Note: the PDK is modified. The flow below ran on ASAP7 with modified .lib files, in which the cells' delays, pin capacitances and power were randomly rescaled. The results are therefore not those of the original ASAP7. The other PDK files (.lef, .gds, wire RC) are unchanged.

$ cat src/rtl/exe_wb_stage_pkg.sv
// Shared widths, opcode classes and the write-class decode for the EXE drain stage.
package exe_wb_stage_pkg;
    localparam int DSIZE_D = 32;
    localparam int ASIZE_D = 5;

    localparam logic [1:0] OPC_RTYPE  = 2'b00;
    localparam logic [1:0] OPC_ITYPE  = 2'b01;
    localparam logic [1:0] OPC_STORE  = 2'b10;
    localparam logic [1:0] OPC_BRANCH = 2'b11;

    // Takes the class field exe_op[5:4]; only R/I-type results touch the register file.
    function automatic logic is_writing(input logic [1:0] opc);
        return (opc == OPC_RTYPE) || (opc == OPC_ITYPE);
    endfunction
endpackage

$ cat src/rtl/exe_wb_stage_wb_fifo2.sv
// Two-entry {waddr,wdata} FIFO with 1-bit wrapping pointers and raw entry peek for forwarding.
module wb_fifo2 #(
    parameter int DW = 32,
    parameter int AW = 5
) (
    input  logic                  clk,
    input  logic                  rst_n,
    input  logic                  i_push,
    input  logic [AW-1:0]         i_waddr,
    input  logic [DW-1:0]         i_wdata,
    input  logic                  i_pop,
    output logic [1:0]            o_count,
    output logic                  o_rd_ptr,
    output logic                  o_wr_ptr,
    output logic [AW-1:0]         o_head_waddr,
    output logic [DW-1:0]         o_head_wdata,
    output logic [1:0][AW-1:0]    o_waddr,
    output logic [1:0][DW-1:0]    o_wdata
);
    logic [1:0][AW-1:0] r_waddr;
    logic [1:0][DW-1:0] r_wdata;
    logic [1:0]         r_count;
    logic               r_rd_ptr, r_wr_ptr;
    logic               w_push, w_pop;

    assign w_push = i_push && (r_count != 2'd2);
    assign w_pop  = i_pop  && (r_count != 2'd0);

    always_ff @(posedge clk or negedge rst_n) begin
        if (!rst_n) begin
            r_waddr  <= '0;
            r_wdata  <= '0;
            r_count  <= 2'd0;
            r_rd_ptr <= 1'b0;
            r_wr_ptr <= 1'b0;
        end else begin
            if (w_push) begin
                r_waddr[r_wr_ptr] <= i_waddr;
                r_wdata[r_wr_ptr] <= i_wdata;
                r_wr_ptr          <= ~r_wr_ptr;
            end
            if (w_pop) r_rd_ptr <= ~r_rd_ptr;
            case ({w_push, w_pop})
                2'b10:   r_count <= r_count + 2'd1;
                2'b01:   r_count <= r_count - 2'd1;
                default: r_count <= r_count;
            endcase
        end
    end

    assign o_count      = r_count;
    assign o_rd_ptr     = r_rd_ptr;
    assign o_wr_ptr     = r_wr_ptr;
    assign o_head_waddr = r_waddr[r_rd_ptr];
    assign o_head_wdata = r_wdata[r_rd_ptr];
    assign o_waddr      = r_waddr;
    assign o_wdata      = r_wdata;
endmodule

$ cat src/rtl/exe_wb_stage.sv
// EXE drain: accepts results, queues register-file writes, forwards pending writes to ID.
module exe_wb_stage
    import exe_wb_stage_pkg::*;
#(
    parameter int DSIZE = DSIZE_D,
    parameter int ASIZE = ASIZE_D,
    parameter int CNTW  = 16
) (
    input  logic             clk,
    input  logic             rst,
    input  logic             exe_valid,
    output logic             exe_ready,
    input  logic [DSIZE-1:0] exe_result,
    input  logic [ASIZE-1:0] exe_waddr,
    input  logic [5:0]       exe_op,
    output logic             wb_wen,
    input  logic             wb_ready,
    output logic [ASIZE-1:0] wb_waddr,
    output logic [DSIZE-1:0] wb_wdata,
    input  logic [ASIZE-1:0] rs_a,
    input  logic [ASIZE-1:0] rs_b,
    output logic             fwd_a_hit,
    output logic [DSIZE-1:0] fwd_a_data,
    output logic             fwd_b_hit,
    output logic [DSIZE-1:0] fwd_b_data,
    output logic [CNTW-1:0]  retired_cnt
);
    logic [1:0]            w_count;
    logic                  w_rd_ptr, w_wr_ptr;
    logic [ASIZE-1:0]      w_head_waddr;
    logic [DSIZE-1:0]      w_head_wdata;
    logic [1:0][ASIZE-1:0] w_ent_waddr;
    logic [1:0][DSIZE-1:0] w_ent_wdata;
    logic                  w_accept, w_push, w_pop;
    logic                  w_unused_op;
    logic [CNTW-1:0]       r_retired;

    assign w_unused_op = ^exe_op[3:0];

    // Ready depends only on registered occupancy, never on wb_ready.
    assign exe_ready = rst && (w_count != 2'd2);
    assign w_accept  = exe_valid && exe_ready;
    assign w_push    = w_accept && is_writing(exe_op[5:4]) && (exe_waddr != '0);
    assign wb_wen    = (w_count != 2'd0);
    assign w_pop     = wb_wen && wb_ready;
    assign wb_waddr  = wb_wen ? w_head_waddr : '0;
    assign wb_wdata  = wb_wen ? w_head_wdata : '0;

    wb_fifo2 #(.DW(DSIZE), .AW(ASIZE)) u_fifo (
        .clk          (clk),
        .rst_n        (rst),
        .i_push       (w_push),
        .i_waddr      (exe_waddr),
        .i_wdata      (exe_result),
        .i_pop        (w_pop),
        .o_count      (w_count),
        .o_rd_ptr     (w_rd_ptr),
        .o_wr_ptr     (w_wr_ptr),
        .o_head_waddr (w_head_waddr),
        .o_head_wdata (w_head_wdata),
        .o_waddr      (w_ent_waddr),
        .o_wdata      (w_ent_wdata)
    );

    // Newest entry sits just behind the write pointer; it wins over the head when both match.
    function automatic logic [DSIZE:0] fwd_lookup(input logic [ASIZE-1:0] rs);
        logic [DSIZE:0] res;
        res = '0;
        if (rs != '0) begin
            if ((w_count != 2'd0) && (w_ent_waddr[~w_wr_ptr] == rs))
                res = {1'b1, w_ent_wdata[~w_wr_ptr]};
            else if ((w_count == 2'd2) && (w_ent_waddr[w_rd_ptr] == rs))
                res = {1'b1, w_ent_wdata[w_rd_ptr]};
        end
        return res;
    endfunction

    assign {fwd_a_hit, fwd_a_data} = fwd_lookup(rs_a);
    assign {fwd_b_hit, fwd_b_data} = fwd_lookup(rs_b);

    always_ff @(posedge clk or negedge rst) begin
        if (!rst)          r_retired <= '0;
        else if (w_accept) r_retired <= r_retired + 1'b1;
    end

    assign retired_cnt = r_retired;
endmodule

$ cat config.mk
export PLATFORM = asap7
export DESIGN_NAME = exe_wb_stage
export DESIGN_NICKNAME = d
export VERILOG_FILES = /design/src/rtl/exe_wb_stage_pkg.sv /design/src/rtl/exe_wb_stage_wb_fifo2.sv /design/src/rtl/exe_wb_stage.sv
export SDC_FILE = /design/constraint.sdc
export NUM_CORES = 1
export LEC_CHECK = 0
export ABC_AREA = 1
export BC_NLDM_LIB_FILES = /design/modified/asap7sc7p5t_AO_RVT_FF_nldm_211120.lib /design/modified/asap7sc7p5t_INVBUF_RVT_FF_nldm_220122.lib /design/modified/asap7sc7p5t_OA_RVT_FF_nldm_211120.lib /design/modified/asap7sc7p5t_SIMPLE_RVT_FF_nldm_211120.lib /design/modified/asap7sc7p5t_SEQ_RVT_FF_nldm_220123.lib
export BUFFER_PORTS_ARGS = -buffer_cell BUFx2_ASAP7_75t_R
export CAP_MARGIN = 10
export CORE_AREA = 0.8 0.8 20.1 20.3
export CORNER = BC
export DETAILED_ROUTE_END_ITERATION = 12
export DIE_AREA = 0 0 20.9 21.1
export GPL_TIMING_DRIVEN = 0
export SKIP_LAST_GASP = 1
export SLEW_MARGIN = 30
export SYNTH_ARGS = -nofsm -noshare
export SYNTH_HDL_FRONTEND = slang
export SYNTH_HIERARCHICAL = 1
export SYNTH_MINIMUM_KEEP_SIZE = 0
export SYNTH_SLANG_ARGS = --single-unit
$ cat constraint.sdc
# times in ps, capacitances in fF
create_clock -name clk -period 700 [get_ports clk]
set_input_delay 70 -clock clk [delete_from_list [all_inputs] [get_ports clk]]
set_output_delay 70 -clock clk [all_outputs]
set_load 2 [all_outputs]
$ cat asap7_excerpts/config.mk
# From asap7/config.mk (excerpt)
# The design's config.mk overrides what is set with ?=.
export DONT_USE_CELLS          = *x1p*_ASAP7* *xp*_ASAP7*
export DONT_USE_CELLS          += SDF* ICG*
export MIN_ROUTING_LAYER       ?= M2
export MIN_CLK_ROUTING_LAYER   ?= M4
export MAX_ROUTING_LAYER       ?= M7
$ cat asap7_excerpts/tech.lef
# From asap7/lef/asap7_tech_1x_201209.lef (excerpt)
LAYER M2
  TYPE ROUTING ;
  DIRECTION HORIZONTAL ;
  WIDTH 0.018 ;
  PITCH 0.045 0.036 ;
END M2
LAYER M3
  TYPE ROUTING ;
  DIRECTION VERTICAL ;
  PITCH 0.036 ;
  WIDTH 0.018 ;
END M3
LAYER M4
  TYPE ROUTING ;
  DIRECTION HORIZONTAL ;
  PITCH 0.048 ;
  WIDTH 0.024 ;
END M4
LAYER M5
  TYPE ROUTING ;
  DIRECTION VERTICAL ;
  PITCH 0.048 ;
  WIDTH 0.024 ;
END M5
LAYER M6
  TYPE ROUTING ;
  DIRECTION HORIZONTAL ;
  PITCH 0.064 ;
  WIDTH 0.032 ;
END M6
LAYER M7
  TYPE ROUTING ;
  DIRECTION VERTICAL ;
  PITCH 0.064 ;
  WIDTH 0.032 ;
  TYPE ROUTING ;
  DIRECTION VERTICAL ;
END M7
# From asap7/lef/asap7sc7p5t_28_R_1x_220121a.lef (excerpt)
SITE asap7sc7p5t
  CLASS CORE ;
  SIZE 0.054 BY 0.270 ;
END asap7sc7p5t
$ cat asap7_excerpts/setRC.tcl
# From asap7/setRC.tcl (excerpt)
# kohm/um and fF/um, for estimates until the routed wires are extracted.
set_layer_rc -layer M2 -resistance 4.62311E-02 -capacitance 1.84542E-01
set_layer_rc -layer M3 -resistance 3.63251E-02 -capacitance 1.53955E-01
set_layer_rc -layer M4 -resistance 2.03083E-02 -capacitance 1.89434E-01
set_layer_rc -layer M5 -resistance 1.93005E-02 -capacitance 1.71593E-01
set_layer_rc -layer M6 -resistance 1.18619E-02 -capacitance 1.76146E-01
set_layer_rc -layer M7 -resistance 1.25311E-02 -capacitance 1.47030E-01
set_wire_rc -signal -resistance 3.23151E-02 -capacitance 1.73323E-01
set_wire_rc -clock -resistance 5.13971E-02 -capacitance 1.44549E-01
$ cat asap7_excerpts/modified/cells.lib
/* modified .lib: these are not the original PDK's values */
/* Excerpt of the modified library that the flow read. It holds, for a selection of cell families,
   the type with the most instances after synthesis of run 1. It also covers part of the worst setup
   path after synthesis of run 1. Delay tables are given for some arcs of that path, cut to the rows
   and columns near its slews and loads. The other tables are samples, cut to their first index
   points. Units and nominal conditions, the same in each file, are given once. Other cells,
   attributes and tables are omitted. */
/* /design/modified/asap7sc7p5t_AO_RVT_FF_nldm_211120.lib (modified) */
library (asap7sc7p5t_AO_RVT_FF_nldm_211120) {
  delay_model : table_lookup;
  capacitive_load_unit (1,ff);
  leakage_power_unit : "1pW";
  time_unit : "1ps";
  voltage_unit : "1V";
  nom_voltage : 0.77;
  lu_table_template (delay_template_7x7_x1) {
    variable_1 : input_net_transition;
    variable_2 : total_output_net_capacitance;
  }
  cell (AO21x1_ASAP7_75t_R) {
    area : 0.08748;
    leakage_power () {
      value : 90.2166;
    }
    pin (Y) {
      direction : output;
      function : "(A1 * A2) + (B)";
    }
    pin (A1) {
      direction : input;
      capacitance : 0.843211;
    }
    pin (A2) {
      direction : input;
      capacitance : 0.862475;
    }
    pin (B) {
      direction : input;
      capacitance : 0.86287;
    }
  }
  cell (AOI21x1_ASAP7_75t_R) {
    area : 0.11664;
    pin (Y) {
      direction : output;
      function : "(!A1 * !B) + (!A2 * !B)";
      timing () {
        related_pin : "A2";
        timing_sense : negative_unate;
        timing_type : combinational;
        cell_fall (delay_template_7x7_x1) {
          index_1 ("10, 20, 40, 80");
          index_2 ("0.72, 1.44");
          values ( \
            "4.98897, 6.12904", \
            "5.94504, 7.23377", \
            "7.21987, 8.84246", \
            "8.77003, 10.8618" \
          );
        }
      }
    }
    pin (A1) {
      direction : input;
      capacitance : 1.68611;
    }
    pin (A2) {
      direction : input;
      capacitance : 1.48209;
    }
    pin (B) {
      direction : input;
      capacitance : 1.6886;
    }
  }
}
/* /design/modified/asap7sc7p5t_INVBUF_RVT_FF_nldm_220122.lib (modified) */
library (asap7sc7p5t_INVBUF_RVT_FF_nldm_211120) {
  lu_table_template (delay_template_7x7_x1) {
    variable_1 : input_net_transition;
    variable_2 : total_output_net_capacitance;
  }
  cell (BUFx2_ASAP7_75t_R) {
    area : 0.0729;
    leakage_power () {
      value : 105.244;
    }
    pin (Y) {
      direction : output;
      function : "A";
    }
    pin (A) {
      direction : input;
      capacitance : 0.732843;
    }
  }
  cell (BUFx4f_ASAP7_75t_R) {
    area : 0.11664;
    pin (Y) {
      direction : output;
      function : "A";
      timing () {
        related_pin : "A";
        timing_sense : positive_unate;
        timing_type : combinational;
        cell_fall (delay_template_7x7_x1) {
          index_1 ("10, 20");
          index_2 ("11.52, 23.04");
          values ( \
            "23.7399, 31.8298", \
            "27.2565, 35.2991" \
          );
        }
      }
    }
    pin (A) {
      direction : input;
      capacitance : 1.38424;
    }
  }
  cell (INVx1_ASAP7_75t_R) {
    area : 0.04374;
    leakage_power () {
      value : 29.6807;
    }
    pin (Y) {
      direction : output;
      function : "!A";
    }
    pin (A) {
      direction : input;
      capacitance : 0.765762;
    }
  }
  cell (INVx2_ASAP7_75t_R) {
    area : 0.05832;
    pin (Y) {
      direction : output;
      function : "!A";
      timing () {
        related_pin : "A";
        timing_sense : negative_unate;
        timing_type : combinational;
        cell_fall (delay_template_7x7_x1) {
          index_1 ("10, 20");
          index_2 ("2.88, 5.76");
          values ( \
            "6.23721, 9.03685", \
            "7.97498, 11.4623" \
          );
        }
      }
    }
    pin (A) {
      direction : input;
      capacitance : 1.4789;
    }
  }
}
/* /design/modified/asap7sc7p5t_OA_RVT_FF_nldm_211120.lib (modified) */
library (asap7sc7p5t_OA_RVT_FF_nldm_211120) {
  lu_table_template (delay_template_7x7_x1) {
    variable_1 : input_net_transition;
    variable_2 : total_output_net_capacitance;
  }
  power_lut_template (power_template_7x7_x1) {
    variable_1 : input_transition_time;
    variable_2 : total_output_net_capacitance;
  }
  cell (OAI21x1_ASAP7_75t_R) {
    area : 0.11664;
    leakage_power () {
      value : 108.058;
    }
    pin (Y) {
      direction : output;
      function : "(!A1 * !A2) + (!B)";
      timing () {
        related_pin : "A1";
        timing_sense : negative_unate;
        timing_type : combinational;
        cell_rise (delay_template_7x7_x1) {
          index_1 ("5, 10, 20");
          index_2 ("0.72, 1.44, 2.88, 5.76, 11.52");
          values ( \
            "5.03191, 6.29643, 8.74302, 13.5918, 23.2244", \
            "6.02548, 7.27016, 9.72424, 14.5533, 24.265", \
            "7.68365, 9.22317, 11.852, 16.7204, 26.3236" \
          );
        }
      }
      internal_power () {
        related_pin : "B";
        when : "(!A1 * A2)";
        rise_power (power_template_7x7_x1) {
          index_1 ("5, 10");
          index_2 ("0.72, 1.44");
          values ( \
            "0.484197, 0.49356", \
            "0.472981, 0.47863" \
          );
        }
      }
    }
    pin (A1) {
      direction : input;
      capacitance : 1.30117;
    }
    pin (A2) {
      direction : input;
      capacitance : 1.13287;
    }
    pin (B) {
      direction : input;
      capacitance : 1.44783;
    }
  }
}
/* /design/modified/asap7sc7p5t_SIMPLE_RVT_FF_nldm_211120.lib (modified) */
library (asap7sc7p5t_SIMPLE_RVT_FF_nldm_250407) {
  lu_table_template (delay_template_7x7) {
    variable_1 : input_net_transition;
    variable_2 : total_output_net_capacitance;
  }
  power_lut_template (power_template_7x7) {
    variable_1 : input_transition_time;
    variable_2 : total_output_net_capacitance;
  }
  cell (AND3x1_ASAP7_75t_R) {
    area : 0.08748;
    cell_leakage_power : 55.4548;
    leakage_power () {
      value : 55.4548;
    }
    pin (Y) {
      direction : output;
      function : "(A * B * C)";
      timing () {
        related_pin : "A";
        timing_sense : positive_unate;
        timing_type : combinational;
        cell_rise (delay_template_7x7) {
          index_1 ("5, 10");
          index_2 ("0.72, 1.44");
          values ( \
            "18.5999, 21.6229", \
            "20.0827, 23.0889" \
          );
        }
      }
    }
    pin (A) {
      direction : input;
      capacitance : 0.888518;
    }
    pin (B) {
      direction : input;
      capacitance : 0.832928;
    }
    pin (C) {
      direction : input;
      capacitance : 0.877767;
    }
  }
  cell (NAND2x1_ASAP7_75t_R) {
    area : 0.08748;
    cell_leakage_power : 57.688;
    leakage_power () {
      value : 57.688;
    }
    pin (Y) {
      direction : output;
      function : "(!A) + (!B)";
      timing () {
        related_pin : "A";
        timing_sense : negative_unate;
        timing_type : combinational;
        cell_rise (delay_template_7x7) {
          index_1 ("10, 20");
          index_2 ("1.44, 2.88");
          values ( \
            "8.2139, 11.0353", \
            "10.5774, 13.5101" \
          );
        }
      }
      internal_power () {
        related_pin : "B";
        rise_power (power_template_7x7) {
          index_1 ("5, 10, 20");
          index_2 ("0.72, 1.44, 2.88");
          values ( \
            "0.274532, 0.300152, 0.323594", \
            "0.250389, 0.272617, 0.298472", \
            "0.241854, 0.255152, 0.272991" \
          );
        }
      }
    }
    pin (A) {
      direction : input;
      capacitance : 1.24083;
    }
    pin (B) {
      direction : input;
      capacitance : 1.24263;
    }
  }
  cell (NOR2x1_ASAP7_75t_R) {
    area : 0.08748;
    cell_leakage_power : 51.8364;
    leakage_power () {
      value : 51.8364;
    }
    pin (Y) {
      direction : output;
      function : "(!A * !B)";
    }
    pin (A) {
      direction : input;
      capacitance : 1.42717;
    }
    pin (B) {
      direction : input;
      capacitance : 1.44649;
    }
  }
  cell (NOR2x2_ASAP7_75t_R) {
    area : 0.1458;
    pin (Y) {
      direction : output;
      function : "(!A * !B)";
      timing () {
        related_pin : "A";
        timing_sense : negative_unate;
        timing_type : combinational;
        cell_fall (delay_template_7x7) {
          index_1 ("5, 10, 20, 40");
          index_2 ("2.88, 5.76, 11.52, 23.04");
          values ( \
            "8.64479, 12.0727, 18.7913, 32.1117", \
            "10.1619, 13.6096, 20.3486, 33.7006", \
            "12.8898, 16.719, 23.508, 36.8752", \
            "16.6404, 21.6089, 29.6907, 43.2795" \
          );
        }
      }
    }
    pin (A) {
      direction : input;
      capacitance : 2.76189;
    }
    pin (B) {
      direction : input;
      capacitance : 2.91682;
    }
  }
  cell (OR5x1_ASAP7_75t_R) {
    area : 0.11664;
    cell_leakage_power : 60.5018;
    leakage_power () {
      value : 60.5018;
    }
    pin (Y) {
      direction : output;
      function : "(A) + (B) + (C) + (D) + (E)";
      timing () {
        related_pin : "A";
        timing_sense : positive_unate;
        timing_type : combinational;
        cell_rise (delay_template_7x7) {
          index_1 ("5, 10");
          index_2 ("0.72, 1.44");
          values ( \
            "11.0806, 13.0603", \
            "12.4847, 14.4642" \
          );
        }
      }
    }
    pin (A) {
      direction : input;
      capacitance : 0.805623;
    }
    pin (B) {
      direction : input;
      capacitance : 0.741919;
    }
    pin (C) {
      direction : input;
      capacitance : 0.739073;
    }
    pin (D) {
      direction : input;
      capacitance : 0.73965;
    }
    pin (E) {
      direction : input;
      capacitance : 0.797542;
    }
  }
  cell (TIEHIx1_ASAP7_75t_R) {
    area : 0.04374;
    cell_leakage_power : 0.959979;
    leakage_power () {
      value : 0.959979;
    }
    pin (H) {
      direction : output;
      function : "1";
    }
  }
  cell (XOR2x2_ASAP7_75t_R) {
    area : 0.16038;
    cell_leakage_power : 130.908;
    leakage_power () {
      value : 130.908;
    }
    pin (Y) {
      direction : output;
      function : "(A * !B) + (!A * B)";
      timing () {
        related_pin : "A";
        timing_sense : non_unate;
        timing_type : combinational;
        cell_rise (delay_template_7x7) {
          index_1 ("5, 10");
          index_2 ("1.44, 2.88, 5.76");
          values ( \
            "15.0214, 16.7025, 19.5644", \
            "15.9756, 17.6594, 20.5206" \
          );
        }
      }
    }
    pin (A) {
      direction : input;
      capacitance : 1.33441;
    }
    pin (B) {
      direction : input;
      capacitance : 1.44953;
    }
  }
}
/* /design/modified/asap7sc7p5t_SEQ_RVT_FF_nldm_220123.lib (modified) */
library (asap7sc7p5t_SEQ_RVT_FF_nldm_220123) {
  lu_table_template (delay_template_7x7) {
    variable_1 : input_net_transition;
    variable_2 : total_output_net_capacitance;
  }
  power_lut_template (passive_power_template_7x1) {
    variable_1 : input_transition_time;
  }
  cell (DFFASRHQNx1_ASAP7_75t_R) {
    area : 0.37908;
    leakage_power () {
      value : 146.817;
    }
    pin (QN) {
      direction : output;
      function : "IQN";
      timing () {
        related_pin : "CLK";
        timing_sense : non_unate;
        timing_type : rising_edge;
        cell_rise (delay_template_7x7) {
          index_1 ("5, 10");
          index_2 ("0.72, 1.44");
          values ( \
            "28.8162, 31.5711", \
            "29.998, 32.7608" \
          );
        }
      }
    }
    pin (CLK) {
      direction : input;
      capacitance : 0.52831;
      internal_power () {
        when : "(!D * !RESETN * !SETN * !QN)";
        rise_power (passive_power_template_7x1) {
          index_1 ("5, 10, 20");
          values ( \
            "0.270945, 0.267025, 0.263227" \
          );
        }
      }
    }
    pin (D) {
      direction : input;
      capacitance : 0.6546;
    }
    pin (RESETN) {
      direction : input;
      capacitance : 0.843054;
    }
    pin (SETN) {
      direction : input;
      capacitance : 1.22268;
    }
    ff (IQN,IQNN) {
      clear : "!SETN";
      clocked_on : "CLK";
      next_state : "!D";
      preset : "!RESETN";
    }
  }
}
# results with the modified .lib
### Cells and area after synthesis of run 1, for the excerpt's cell types

Instances and area:

| library cell | number | area (um^2) |
|---|---|---|
| INVx1 | 307 | 13.428 |
| OAI21x1 | 216 | 25.194 |
| NAND2x1 | 213 | 18.633 |
| AO21x1 | 105 | 9.185 |
| DFFASRHQNx1 | 94 | 35.634 |
| NOR2x1 | 52 | 4.549 |
| BUFx2 | 51 | 3.718 |
| XOR2x2 | 28 | 4.491 |
| INVx2 | 24 | 1.400 |
| AOI21x1 | 22 | 2.566 |
| BUFx4f | 8 | 0.933 |
| AND3x1 | 5 | 0.437 |
| OR5x1 | 3 | 0.350 |
| NOR2x2 | 2 | 0.292 |
| TIEHIx1 | 2 | 0.087 |
| other types (10) | 164 | 25.267 |
| total | 1296 | 146.164 |

### Worst setup path after synthesis of run 1, arc by arc

No wires, ideal clock.

| start of the path | value |
|---|---|
| path kind | register to output |
| clock arrival at the launching flip-flop | 0.0 ps |

Arc by arc:

| library cell | timing arc | edges | input transition (ps) | load capacitance (fF) | cell delay (ps) | arrival at the output (ps) |
|---|---|---|---|---|---|---|
| DFFASRHQNx1 | CLK to QN | rise to rise | 0.0 | 0.88 | 28.2 | 28.2 |
| BUFx3 | A to Y | rise to rise | 11.4 | 5.51 | 20.6 | 48.9 |
| INVx2 | A to Y | rise to fall | 16.5 | 4.76 | 9.5 | 58.4 |
| BUFx6f | A to Y | fall to fall | 12.2 | 12.55 | 21.9 | 80.2 |
| BUFx4f | A to Y | fall to fall | 16.4 | 13.26 | 27.2 | 107.4 |
| BUFx6f | A to Y | fall to fall | 23.0 | 9.63 | 23.9 | 131.3 |
| BUFx12f | A to Y | fall to fall | 13.9 | 11.93 | 19.6 | 150.9 |
| OAI21x1 | A1 to Y | fall to rise | 11.2 | 5.85 | 15.0 | 165.9 |
| AOI21x1 | A2 to Y | rise to fall | 25.9 | 1.20 | 7.3 | 173.1 |
| NAND2x1 | A to Y | fall to rise | 10.1 | 2.67 | 10.6 | 183.8 |
| NOR2x2 | A to Y | rise to fall | 15.3 | 10.85 | 21.2 | 205.0 |
| NAND2x2 | B to Y | fall to rise | 31.8 | 16.60 | 26.0 | 231.0 |
| INVx6 | A to Y | rise to fall | 41.7 | 13.75 | 13.4 | 244.4 |
| BUFx12f | A to Y | fall to fall | 17.0 | 12.86 | 20.9 | 265.3 |
| OAI21x1 | A1 to Y | fall to rise | 11.9 | 1.24 | 7.3 | 272.6 |
| NAND2x1 | B to Y | rise to fall | 9.4 | 1.48 | 5.7 | 278.3 |
| INVx2 | A to Y | fall to rise | 10.4 | 2.00 | 5.9 | 284.2 |

| at the end point | value |
|---|---|
| data arrival time | 284.2 ps |
| required time | 630.0 ps |
| path slack | 345.8 ps |

# results with the modified .lib
==> results of run 1 <==
[flip-flops by register name (all words and copies together), names as in the netlist]
name             count
u_fifo/o_waddr      10
u_fifo/o_rd_ptr      1
u_fifo/o_wdata      64
u_fifo/o_count       2
u_fifo/o_wr_ptr      1
retired_cnt         16
[where the power goes]
part / internal, mW / switching [mW] / total [mW]
clock network: 0.0431 / 0.0812 / 0.124
logic: 0.434 / 1.05 / 1.49
registers: 0.261 / 0.0598 / 0.321
[cells by family (layout without fill, tap and decap cells)]
family	after synthesis	after routing
XOR/XNOR	28	28
other	2	94
flip-flops	94	94
AO/OA/AOI/OAI	346	346
AND/OR/NAND/NOR	408	408
buffers and inverters	418	608
[area by class of cell]
class / count / area, um2 / area share
flip-flops and latches: 94 / 35.6 / 0.210
well taps: 144 / 4.20 / 0.0247
inverters: 333 / 15.0 / 0.0885
repair buffers: 174 / 13.4 / 0.0792
clock inverters: 5 / 0.394 / 0.00232
tie cells: 94 / 4.11 / 0.0242
clock buffers: 11 / 1.56 / 0.00919
multi-input cells: 782 / 87.3 / 0.514
plain buffers: 85 / 8.15 / 0.0480
[worst reg2reg max path: cells and delay by family (launching register included)]
family | cells | stage delay, ps
simple gates | 3 | 70
compound gates | 3 | 43
flops | 1 | 49
buf+inv | 5 | 105
[how the worst max path moves through the flow]
stage                              end  slack [ps]  depth (start not counted)
finish                   fwd_b_data[9]         220                         15
global route             fwd_b_data[9]         203                         15
global placement    u_fifo/o_wdata[55]         244                         10
CTS                      fwd_b_data[9]         219                         15
floorplan               fwd_b_data[10]         346                         16
detailed placement       fwd_b_data[9]         290                         15
[cells in the final DEF (no fill, tap or decap)]
cell,netlist,final
NAND3x1,127,127
BUFx12f,4,4
NOR3x1,1,1
OAI21x1,216,216
BUFx4,0,10
INVx1,307,307
INVx6,1,1
BUFx6f,9,9
NAND2x1,213,213
XOR2x2,28,28
OR5x1,3,3
OA21x2,3,3
BUFx3,13,13
NOR2x2,2,2
INVx3,0,1
TIEHIx1,2,94
AND2x4,1,1
BUFx16f,0,2
DFFASRHQNx1,94,94
NOR2x1,52,52
INVx4,1,4
INVx2,24,25
AND3x1,5,5
BUFx24,0,2
AO21x1,105,105
BUFx4f,8,8
AOI21x1,22,22
BUFx2,51,222
NAND2x2,4,4
[per-layer routing]
| layer | GRT usage | vias to the layer above | wire (um) |
|---|---|---|---|
| M3 | 0.205 | 587 | 1790 |
| M1 | - | 4419 | - |
| M6 | 0.00260 | 0 | 10 |
| M5 | 0.0209 | 2 | 78 |
| M4 | 0.0215 | 107 | 324 |
| M7 | 0 | - | 0 |
| M2 | 0.251 | 6164 | 1510 |
[metrics by stage]
step	cells	utilization	setup slack, ps	hold slack (ps)
after floorplan	1388	-	346	30.2
after global placement	1704	0.445	244	31.0
after detailed placement	1706	0.448	290	31.2
after CTS	1722	0.453	219	16.3
after global routing	1722	0.453	203	14.5
final	1722	0.453	220	19.5
==> run_results.csv, run 1 <==
group,metric,value,unit
run_status,outcome,"finished clean",
final_layout,n_fill_cell,2109,
route,drt-vias-per-instance,6.55,
yosys,synth_xor_area_frac,0.0307,
final_layout,diodes,0,
cts,cts_tree,"built",
yosys,synthTopCellsByCount,"INVx1, OAI21x1, NAND2x1",
cts,cts_buffer_depth,2,
floorplanning,fp-row-count,72,
yosys,yosys_register_bits,94,
route,drc_errors,0,
final_layout,num-nets-final,1630,
yosys,synthCells,1296,
setup_path,cp.buffers_inverters,8,
timing,rsz0062_at_grt,"false",
placement,placed_area,168,um2
floorplanning,die_h,21.1,um
final_layout,final_area,170,um2
yosys,synthAdderAreaFrac,0,
setup_path,crit_family,"buffers and inverters",
grt,grt_overflow_total,0,
grt,grt_pass1_wl,5680,um
setup_path,crit_path_max_fanout,10,
cts,hold_buffers,0,
floorplanning,core_area,375,um2
yosys,seq_area_frac_synth,0.244,
setup_path,slowest_delay,48,ps
timing,maxSlewHeadroom,0.713,
yosys,syn_area_per_cell,0.113,um2
yosys,yosysTopAreaCell,"DFFASRHQNx1",
yosys,synth_top_area_share,0.244,
floorplanning,start_util,0.390,
route,final_antenna_net_count,0,
timing,slew_viol_final,0,
timing,worstMarginPinSlew,91.7,ps
yosys,ys_types,25,
cts,cts.sink_count,94,
timing,post-route-period-util,0.686,
power_and_ir_drop,p_per_area,11400,nW/um2
power_and_ir_drop,p_leak,92.9,nW
setup_path,worstPathArrival,410,ps
timing,hold_violations,0,
setup_path,setup.worst_path.start_class,"flip-flop",
route,drtIter0Drc,138,
power_and_ir_drop,vdd.ir_drop.worst,0.00380,V
min_path,hold_path_class,"in -> async",
floorplanning,die_area,441,um2
setup_path,r2r_slack,422,ps
route,drt_wl_total,3720,um
cts,root_buffer,"BUFx4",
yosys,yosysMostFrequentCell,"INVx1",
route,drt-pass1-iter-count,4,
yosys,synthSimpleGateAreaFrac,0.311,
grt,grt_pass1_vias,10388,
yosys,yosysWarnings,33,
route,drt-wirelength-per-cell,2.16,um
setup_path,worstPathRequired,630,ps
setup_path,slowest_stage,"BUFx2",
timing,setup_viol,0,
timing,clock-skew-final,4.31,ps
timing,min_period,480,ps
cts,htree_levels,3,
setup_path,crit_path_frequent_cell,"NAND2x1",
final_layout,syn2layout_area_growth,16.2,%
cts,path_clk_slew,26,ps
yosys,async_reset_ff_frac,1.00,
setup_path,r2r_start,"u_fifo/o_count[1]",
floorplanning,die_w,20.9,um
timing,setup_tns,0,ps
setup_path,crit_path_cell_trace,"BUFx3, BUFx2, INVx1, BUFx4f, INVx1, NAND2x1, NAND2x1, NAND2x1, AOI21x1, BUFx2, NAND3x1, OAI21x1, NAND2x1, INVx2, BUFx2",
cts,clock_latency,63,ps
setup_path,crit_path_start,"u_fifo/o_rd_ptr",
cts,postCtsSetupRepairBufs,0,
timing,fmax,2.08,GHz
grt,track_usage,0.102,
cts,numCtsBuffers,9,
placement,place.gp.congestion,0.574,
yosys,ys_dominant_reg_cell,"DFFASRHQNx1",
placement,place_hpwl,3080,um
final_layout,drive_gt1_frac,0.215,
yosys,synth_compound_area_frac,0.255,
floorplanning,io_pins,178,
placement,port_buffers,172,
setup_path,rr_endpoint,"u_fifo/o_wdata[57]",
setup_path,cp-end-kind,"output pin",
setup_path,reg2regPathDepth,11,
setup_path,path_class,"reg -> out",
power_and_ir_drop,power.total,1.93,mW
yosys,synth_comb_area_leader,"simple AND/OR/NAND/NOR gates",
yosys,synth_area_leaders,"DFFASRHQNx1, OAI21x1, NAND3x1",
grt,grt_max_degree,43,
route,vias,11279,
cts,ctsResizeCount,0,
job,maxCapViolCount,0,
yosys,synth_area,146,um2
Power figures use the tool's default switching activity.
==> inputs of run 2 (changes only) <==
--- a/config.mk
+++ b/config.mk
@@ -5,14 +5,14 @@
 export SDC_FILE = /design/constraint.sdc
 export NUM_CORES = 1
 export LEC_CHECK = 0
-export ABC_AREA = 1
+export ABC_AREA = 0
 export BC_NLDM_LIB_FILES = /design/modified/asap7sc7p5t_AO_RVT_FF_nldm_211120.lib /design/modified/asap7sc7p5t_INVBUF_RVT_FF_nldm_220122.lib /design/modified/asap7sc7p5t_OA_RVT_FF_nldm_211120.lib /design/modified/asap7sc7p5t_SIMPLE_RVT_FF_nldm_211120.lib /design/modified/asap7sc7p5t_SEQ_RVT_FF_nldm_220123.lib
 export BUFFER_PORTS_ARGS = -buffer_cell BUFx2_ASAP7_75t_R
 export CAP_MARGIN = 10
-export CORE_AREA = 0.8 0.8 20.1 20.3
+export CORE_AREA = 0.8 0.8 18.2 18.4
 export CORNER = BC
 export DETAILED_ROUTE_END_ITERATION = 12
-export DIE_AREA = 0 0 20.9 21.1
+export DIE_AREA = 0 0 19 19.2
 export GPL_TIMING_DRIVEN = 0
 export SKIP_LAST_GASP = 1
 export SLEW_MARGIN = 30
==> constraint.sdc (replaced) <==
# times in ps, capacitances in fF
create_clock -name clk -period 490 [get_ports clk]
set_input_delay 49 -clock clk [delete_from_list [all_inputs] [get_ports clk]]
set_output_delay 49 -clock clk [all_outputs]
set_load 2 [all_outputs]
# results with the modified .lib
==> run 2 against run 1 <==
  * Critical path depth down 3
  * Critical path type unchanged
  * Die area down 17%
  * Clock-buffer cell count unchanged
  * Largest cell class unchanged
  * Cell area down 14%
  * Via count down 9.5%
  * Hold slack worse by 7.6 ps
  * Register-to-register slack worse by 210 ps
  * Largest power group unchanged
  * Sequential cell count unchanged
  * Setup slack worse by 150 ps
==> run_results.csv, run 2 <==
group,metric,value,unit
yosys,yosys_register_bits,94,
placement,placedCellCount,1353,
setup_path,crit_path_max_fanout,10,
timing,setup_viol,0,
timing,clock-skew-final,4.41,ps
placement,port_buffers,172,
yosys,syn_area_per_cell,0.125,um2
cts,cts.sink_count,94,
final_layout,syn2layout_area_growth,21.9,%
route,drt-wirelength-per-cell,2.46,um
cts,cts_tree,"built",
floorplanning,fp-row-count,65,
yosys,ys_types,37,
placement,place.gp.congestion,0.570,
final_layout,largest_register_ffs,64,
final_layout,drive_gt1_frac,0.471,
setup_path,r2r_slack,214,ps
run_status,outcome,"finished clean",
yosys,synth_area,119,um2
yosys,yosysWarnings,33,
setup_path,worstPathArrival,370,ps
cts,htree_levels,3,
cts,clock_latency,64,ps
grt,grt_max_degree,44,
route,drc_errors,0,
route,drt-pass1-iter-count,4,
setup_path,worstPathRequired,441,ps
power_and_ir_drop,p_per_area,18600,nW/um2
yosys,yosysMostFrequentCell,"NAND2x1",
timing,rsz0062_at_grt,"false",
timing,worst_slack,71.3,ps
timing,fmax,2.39,GHz
route,drtIter0Drc,188,
power_and_ir_drop,p_leak,90.3,nW
timing,setup_tns,0,ps
yosys,synth_area_leaders,"DFFASRHQNx1, NAND2x1, OA21x2",
min_path,hold_path_class,"in -> reg",
final_layout,final_area,146,um2
placement,place_hpwl,2580,um
power_and_ir_drop,vdd.ir_drop.worst,0.00363,V
final_layout,multi_input_area,71.0,um2
grt,grt_pass1_vias,9264,
yosys,ys_dominant_reg_cell,"DFFASRHQNx1",
floorplanning,die_area,365,um2
final_layout,num-nets-final,1329,
floorplanning,die_h,19.2,um
final_layout,seq_area,35.6,um2
timing,hold_violations,0,
route,drt_wl_total,3460,um
cts,postCtsSetupRepairBufs,0,
cts,cts_buffer_depth,2,
floorplanning,core_area,305,um2
cts,path_clk_slew,29,ps
yosys,yosysTopAreaCell,"DFFASRHQNx1",
final_layout,final_cell_mix,"BUFx2, NAND2x1, AND2x2",
setup_path,setup.worst_path.start_class,"flip-flop",
timing,worstMarginPinSlew,91.2,ps
route,drt-vias-per-instance,7.26,
floorplanning,die_w,19,um
yosys,async_reset_ff_frac,1.00,
placement,pre_cts_ws,140,ps
yosys,synthTopCellsByCount,"NAND2x1, AND2x2, OA21x2",
final_layout,final_cells,1407,
setup_path,cp-end-kind,"output pin",
floorplanning,io_pins,178,
grt,grt_overflow_total,0,
yosys,synthCells,957,
cts,numCtsBuffers,9,
job,maxCapViolCount,0,
power_and_ir_drop,power.total,2.72,mW
final_layout,n_fill_cell,1778,
timing,post-route-period-util,0.854,
timing,slew_viol_final,0,
cts,root_buffer,"BUFx4",
route,vias,10208,
floorplanning,start_util,0.391,
placement,placed_area,141,um2
final_layout,diodes,0,
yosys,synth_top_area_share,0.298,
yosys,seq_area_frac_synth,0.298,
grt,track_usage,0.114,
grt,grt_pass1_wl,5140,um
timing,maxSlewHeadroom,0.715,
route,final_antenna_net_count,0,
timing,min_period,419,ps
setup_path,path_class,"reg -> out",
final_layout,layout_commonest_cell,"BUFx2",
[run 2: changes by cell type after synthesis, moves of 45 or more]
cell,delta
INVx1,-209
NAND2x1,-67
AND2x2,+117
NOR2x1,-45
NAND3x1,-127
OA21x2,+110
OR4x1,+52
OAI21x1,-212
OAI22x1,+48
[run 2: logic make-up (layout without fill, tap and decap cells)]
family,after synthesis,count (layout),synth area share
simple gates,380,380,0.295
compound gates,265,265,0.248
buf+inv,178,406,0.107
flops,94,94,0.298
xor+xnor,38,38,0.0511
other cells,2,94,0.000732
[run 2: metal layers]
layer	vias up	routed length, um	track usage
M7	-	0	0
M6	0	0	0
M3	704	1620	0.225
M1	3736	-	-
M4	100	343	0.0351
M5	0	80	0.0232
M2	5668	1410	0.274
[run 2: worst paths after layout]
check	start	to	depth (start not counted)
setup / recovery	u_fifo/o_rd_ptr	fwd_b_data[4]	12
hold / removal	exe_result[11]	u_fifo/o_wdata[11]	3
setup reg to reg	u_fifo/o_count[0]	u_fifo/o_wdata[44]	12
hold reg to reg	u_fifo/o_wdata[59]	u_fifo/o_wdata[59]	2
max in group asynchronous	rst	u_fifo/o_wdata[37]	4
min in group asynchronous	rst	u_fifo/o_wdata[53]	2
[run 2: stage by stage]
stage	hold slack, ps	util
global route	8.06	0.477
CTS	0.706	0.477
global placement	35.3	0.458
floorplan	34.8	-
finish	12.0	0.477
detailed placement	35.4	0.461
[run 2: timing repair]
item	in CTS	in global routing
hold buffers	37	1
gates resized for setup	0	0
endpoints found under the hold margin	87	2
[run 2: report_power, final]
part | total (mW) | internal, mW | switching, mW | leakage (nW)
Combinational | 1.99 | 0.849 | 1.14 | 79.7
Clock | 0.182 | 0.0581 | 0.124 | 1.78
Sequential | 0.540 | 0.393 | 0.147 | 8.86
Total | 2.72 | 1.30 | 1.41 | 90.3
[run 2: layout make-up]
| type | instances | area share |
|---|---|---|
| repair buffers | 212 | 0.111 |
| clock buffers | 11 | 0.00971 |
| clock inverters | 5 | 0.00501 |
| inverters | 102 | 0.0313 |
| well taps | 130 | 0.0260 |
| plain buffers | 76 | 0.0563 |
| flip-flops and latches | 94 | 0.245 |
| tie cells | 94 | 0.0282 |
| multi-input cells | 683 | 0.487 |
[run 2: worst max-delay path: stages, from the launching register on]
cell and delay [ps]:
DFFASRHQNx1 40, BUFx3 29, INVx1 17, BUFx6f 24, AND2x2 19, AO21x1 18
XOR2x2 14, OR4x1 24, BUFx3 27, BUFx6f 28, OR4x1 27, OAI22x1 8
BUFx2 20
==> inputs of run 3 (changes only) <==
==> constraint.sdc (replaced) <==
# times in ps, capacitances in fF
create_clock -name clk -period 355 [get_ports clk]
set_input_delay 35.5 -clock clk [delete_from_list [all_inputs] [get_ports clk]]
set_output_delay 35.5 -clock clk [all_outputs]
set_load 2 [all_outputs]
# results with the modified .lib
==> run 3 against run 2 <==
  * Total power rose by 41%
  * First-iteration DRC count fell by 0.53%
  * Register-to-register slack got worse by 140 ps
  * Cell count rose by 3.9%
  * Via count rose by 1.5%
  * Combinational power rose by 43%
  * Clock power rose by 38%
  * Sequential power rose by 38%
  * Largest cell class unchanged
==> run_results.csv, run 3 (synthesized netlist as in run 2, its figures left out) <==
group,metric,value,unit
run_status,outcome,"finished clean",
job,maxCapViolCount,0,
setup_path,crit_path_frequent_cell,"BUFx6f",
power_and_ir_drop,p_sw,1.99,mW
grt,track_usage,0.116,
route,drt-pass1-iter-count,4,
floorplanning,die_w,19,um
final_layout,seq_area,35.6,um2
setup_path,slowest_delay,43,ps
route,drt-wirelength-per-cell,2.40,um
timing,slew_viol_final,0,
setup_path,cp.buffers_inverters,4,
route,drtIter0Drc,187,
cts,cts_tree,"built",
power_and_ir_drop,swShare,0.518,
setup_path,slowest_stage,"AND5x2",
cts,numCtsBuffers,9,
final_layout,drive_gt1_frac,0.500,
final_layout,n_fill_cell,1784,
placement,place_hpwl,2580,um
floorplanning,die_h,19.2,um
timing,fmax,2.85,GHz
setup_path,worstPathRequired,320,ps
placement,placedCellCount,1353,
floorplanning,start_util,0.391,
final_layout,fin_util,0.500,
timing,min_period,351,ps
placement,placed_area,141,um2
final_layout,final_cell_mix,"BUFx2, NAND2x1, AND2x2",
setup_path,cp-end-kind,"output pin",
grt,grt_pass1_vias,9579,
cts,root_buffer,"BUFx4",
timing,post-route-period-util,0.988,
cts,cts_buffer_depth,2,
final_layout,final_area,153,um2
route,vias,10364,
setup_path,crit_path_cell_trace,"INVx2, BUFx6f, AND2x4, AO21x2, XNOR2x2, AND5x2, BUFx6f, AND4x1, AO31x2, BUFx2",
final_layout,largest_register_ffs,64,
final_layout,multi_input_area,71.4,um2
power_and_ir_drop,power.total,3.84,mW
route,drt_wl_total,3520,um
timing,maxSlewHeadroom,0.751,
floorplanning,io_pins,178,
power_and_ir_drop,power.internal,1.85,mW
grt,grt_overflow_total,0,
timing,clock-skew-final,5.23,ps
timing,worstMarginPinSlew,79.7,ps
cts,clock_latency,64,ps
setup_path,crit_path_max_fanout,7,
floorplanning,die_area,365,um2
floorplanning,core_area,305,um2
grt,grt_max_degree,44,
power_and_ir_drop,p_per_area,25200,nW/um2
cts,cts.sink_count,94,
timing,rsz0062_at_grt,"true",
setup_path,path_class,"reg -> out",
power_and_ir_drop,clkPwrFrac,0.066,
route,drc_errors,0,
power_and_ir_drop,power_frac_seq,0.195,
min_path,hold_path_class,"in -> reg",
floorplanning,fp-row-count,65,
final_layout,final_cells,1462,
route,drt-vias-per-instance,7.09,
timing,hold_violations,0,
setup_path,setup.worst_path.start_class,"flip-flop",
placement,place.gp.congestion,0.570,
power_and_ir_drop,vdd.ir_drop.worst,0.00552,V
grt,grt_pass1_wl,5240,um
cts,path_clk_slew,29,ps
power_and_ir_drop,p_leak,101,nW
setup_path,crit_family,"simple AND/OR/NAND/NOR gates",
final_layout,num-nets-final,1384,
final_layout,diodes,0,
setup_path,worstPathArrival,315,ps
placement,port_buffers,172,
route,final_antenna_net_count,0,
timing,setup_viol,0,
power_and_ir_drop,comb_power_share,0.740,
final_layout,syn2layout_area_growth,27.7,%
cts,htree_levels,3,
final_layout,layout_commonest_cell,"BUFx2",
## run 3: layout make-up
| type | count | share of cell area |
|---|---|---|
| Multi-Input combinational cell | 683 | 0.468 |
| Clock inverter | 5 | 0.00478 |
| Clock buffer | 11 | 0.00927 |
| Timing Repair Buffer | 269 | 0.143 |
| Buffer | 74 | 0.0594 |
| Tap cell | 130 | 0.0248 |
| Inverter | 102 | 0.0305 |
| Tie cell | 94 | 0.0269 |
| Sequential cell | 94 | 0.234 |
## run 3: metrics by stage
step	worst slack, ps	hold WS [ps]	TNS, ps
floorplan	65.0	22.3	0
global route	-3.24	0.545	-21.7
finish	4.17	3.96	0
detailed placement	18.9	35.4	0
global placement	-64.9	35.3	-4336
CTS	-3.05	0.199	-47.8
## run 3: tightest hold or removal path: stages
cell and delay, ps:
BUFx2 12, BUFx2 18, OA21x2 11
## run 3: path summary, 6_finish.rpt
kind	slack (ps)	startpoint	depth (start not counted)	end
max in group asynchronous	242	rst	5	u_fifo/o_wdata[37]
min	4	exe_waddr[3]	3	u_fifo/o_waddr[8]
max	4	u_fifo/o_wr_ptr	10	fwd_b_data[10]
min in group asynchronous	12	rst	3	u_fifo/o_wdata[26]
max reg2reg	76	u_fifo/o_count[0]	12	u_fifo/o_wdata[31]
min reg2reg	36	u_fifo/o_wdata[59]	2	u_fifo/o_wdata[59]
## run 3: per-layer routing
metal | wire [um] | vias to the layer above | share of wire | global-route usage
M4 | 339 | 96 | 0.096 | 0.0341
M6 | 0 | 0 | 0 | 0
M5 | 85 | 0 | 0.024 | 0.0238
M7 | 0 | - | 0 | 0
M2 | 1440 | 5801 | 0.41 | 0.278
M3 | 1650 | 621 | 0.47 | 0.230
M1 | - | 3846 | - | -
## run 3: repair_timing
action                                 4_1_cts  5_1_grt
gates resized for setup                     74       28
gates cloned                                 3        2
pin swaps                                   23        9
hold buffers                                76        2
setup buffers                                9        3
setup endpoints to repair                   66       62
endpoints found under the hold margin       91        4
## run 3: power by group through the flow
stage	Clock, mW	Combinational, mW	Sequential [mW]
4_1_cts	0.254	2.83	0.745
3_3_place_gp	0	2.73	0.756
2_1_floorplan	0	2.31	0.737
5_1_grt	0.265	2.95	0.760
6_report	0.252	2.84	0.747
3_5_place_dp	0	2.73	0.754
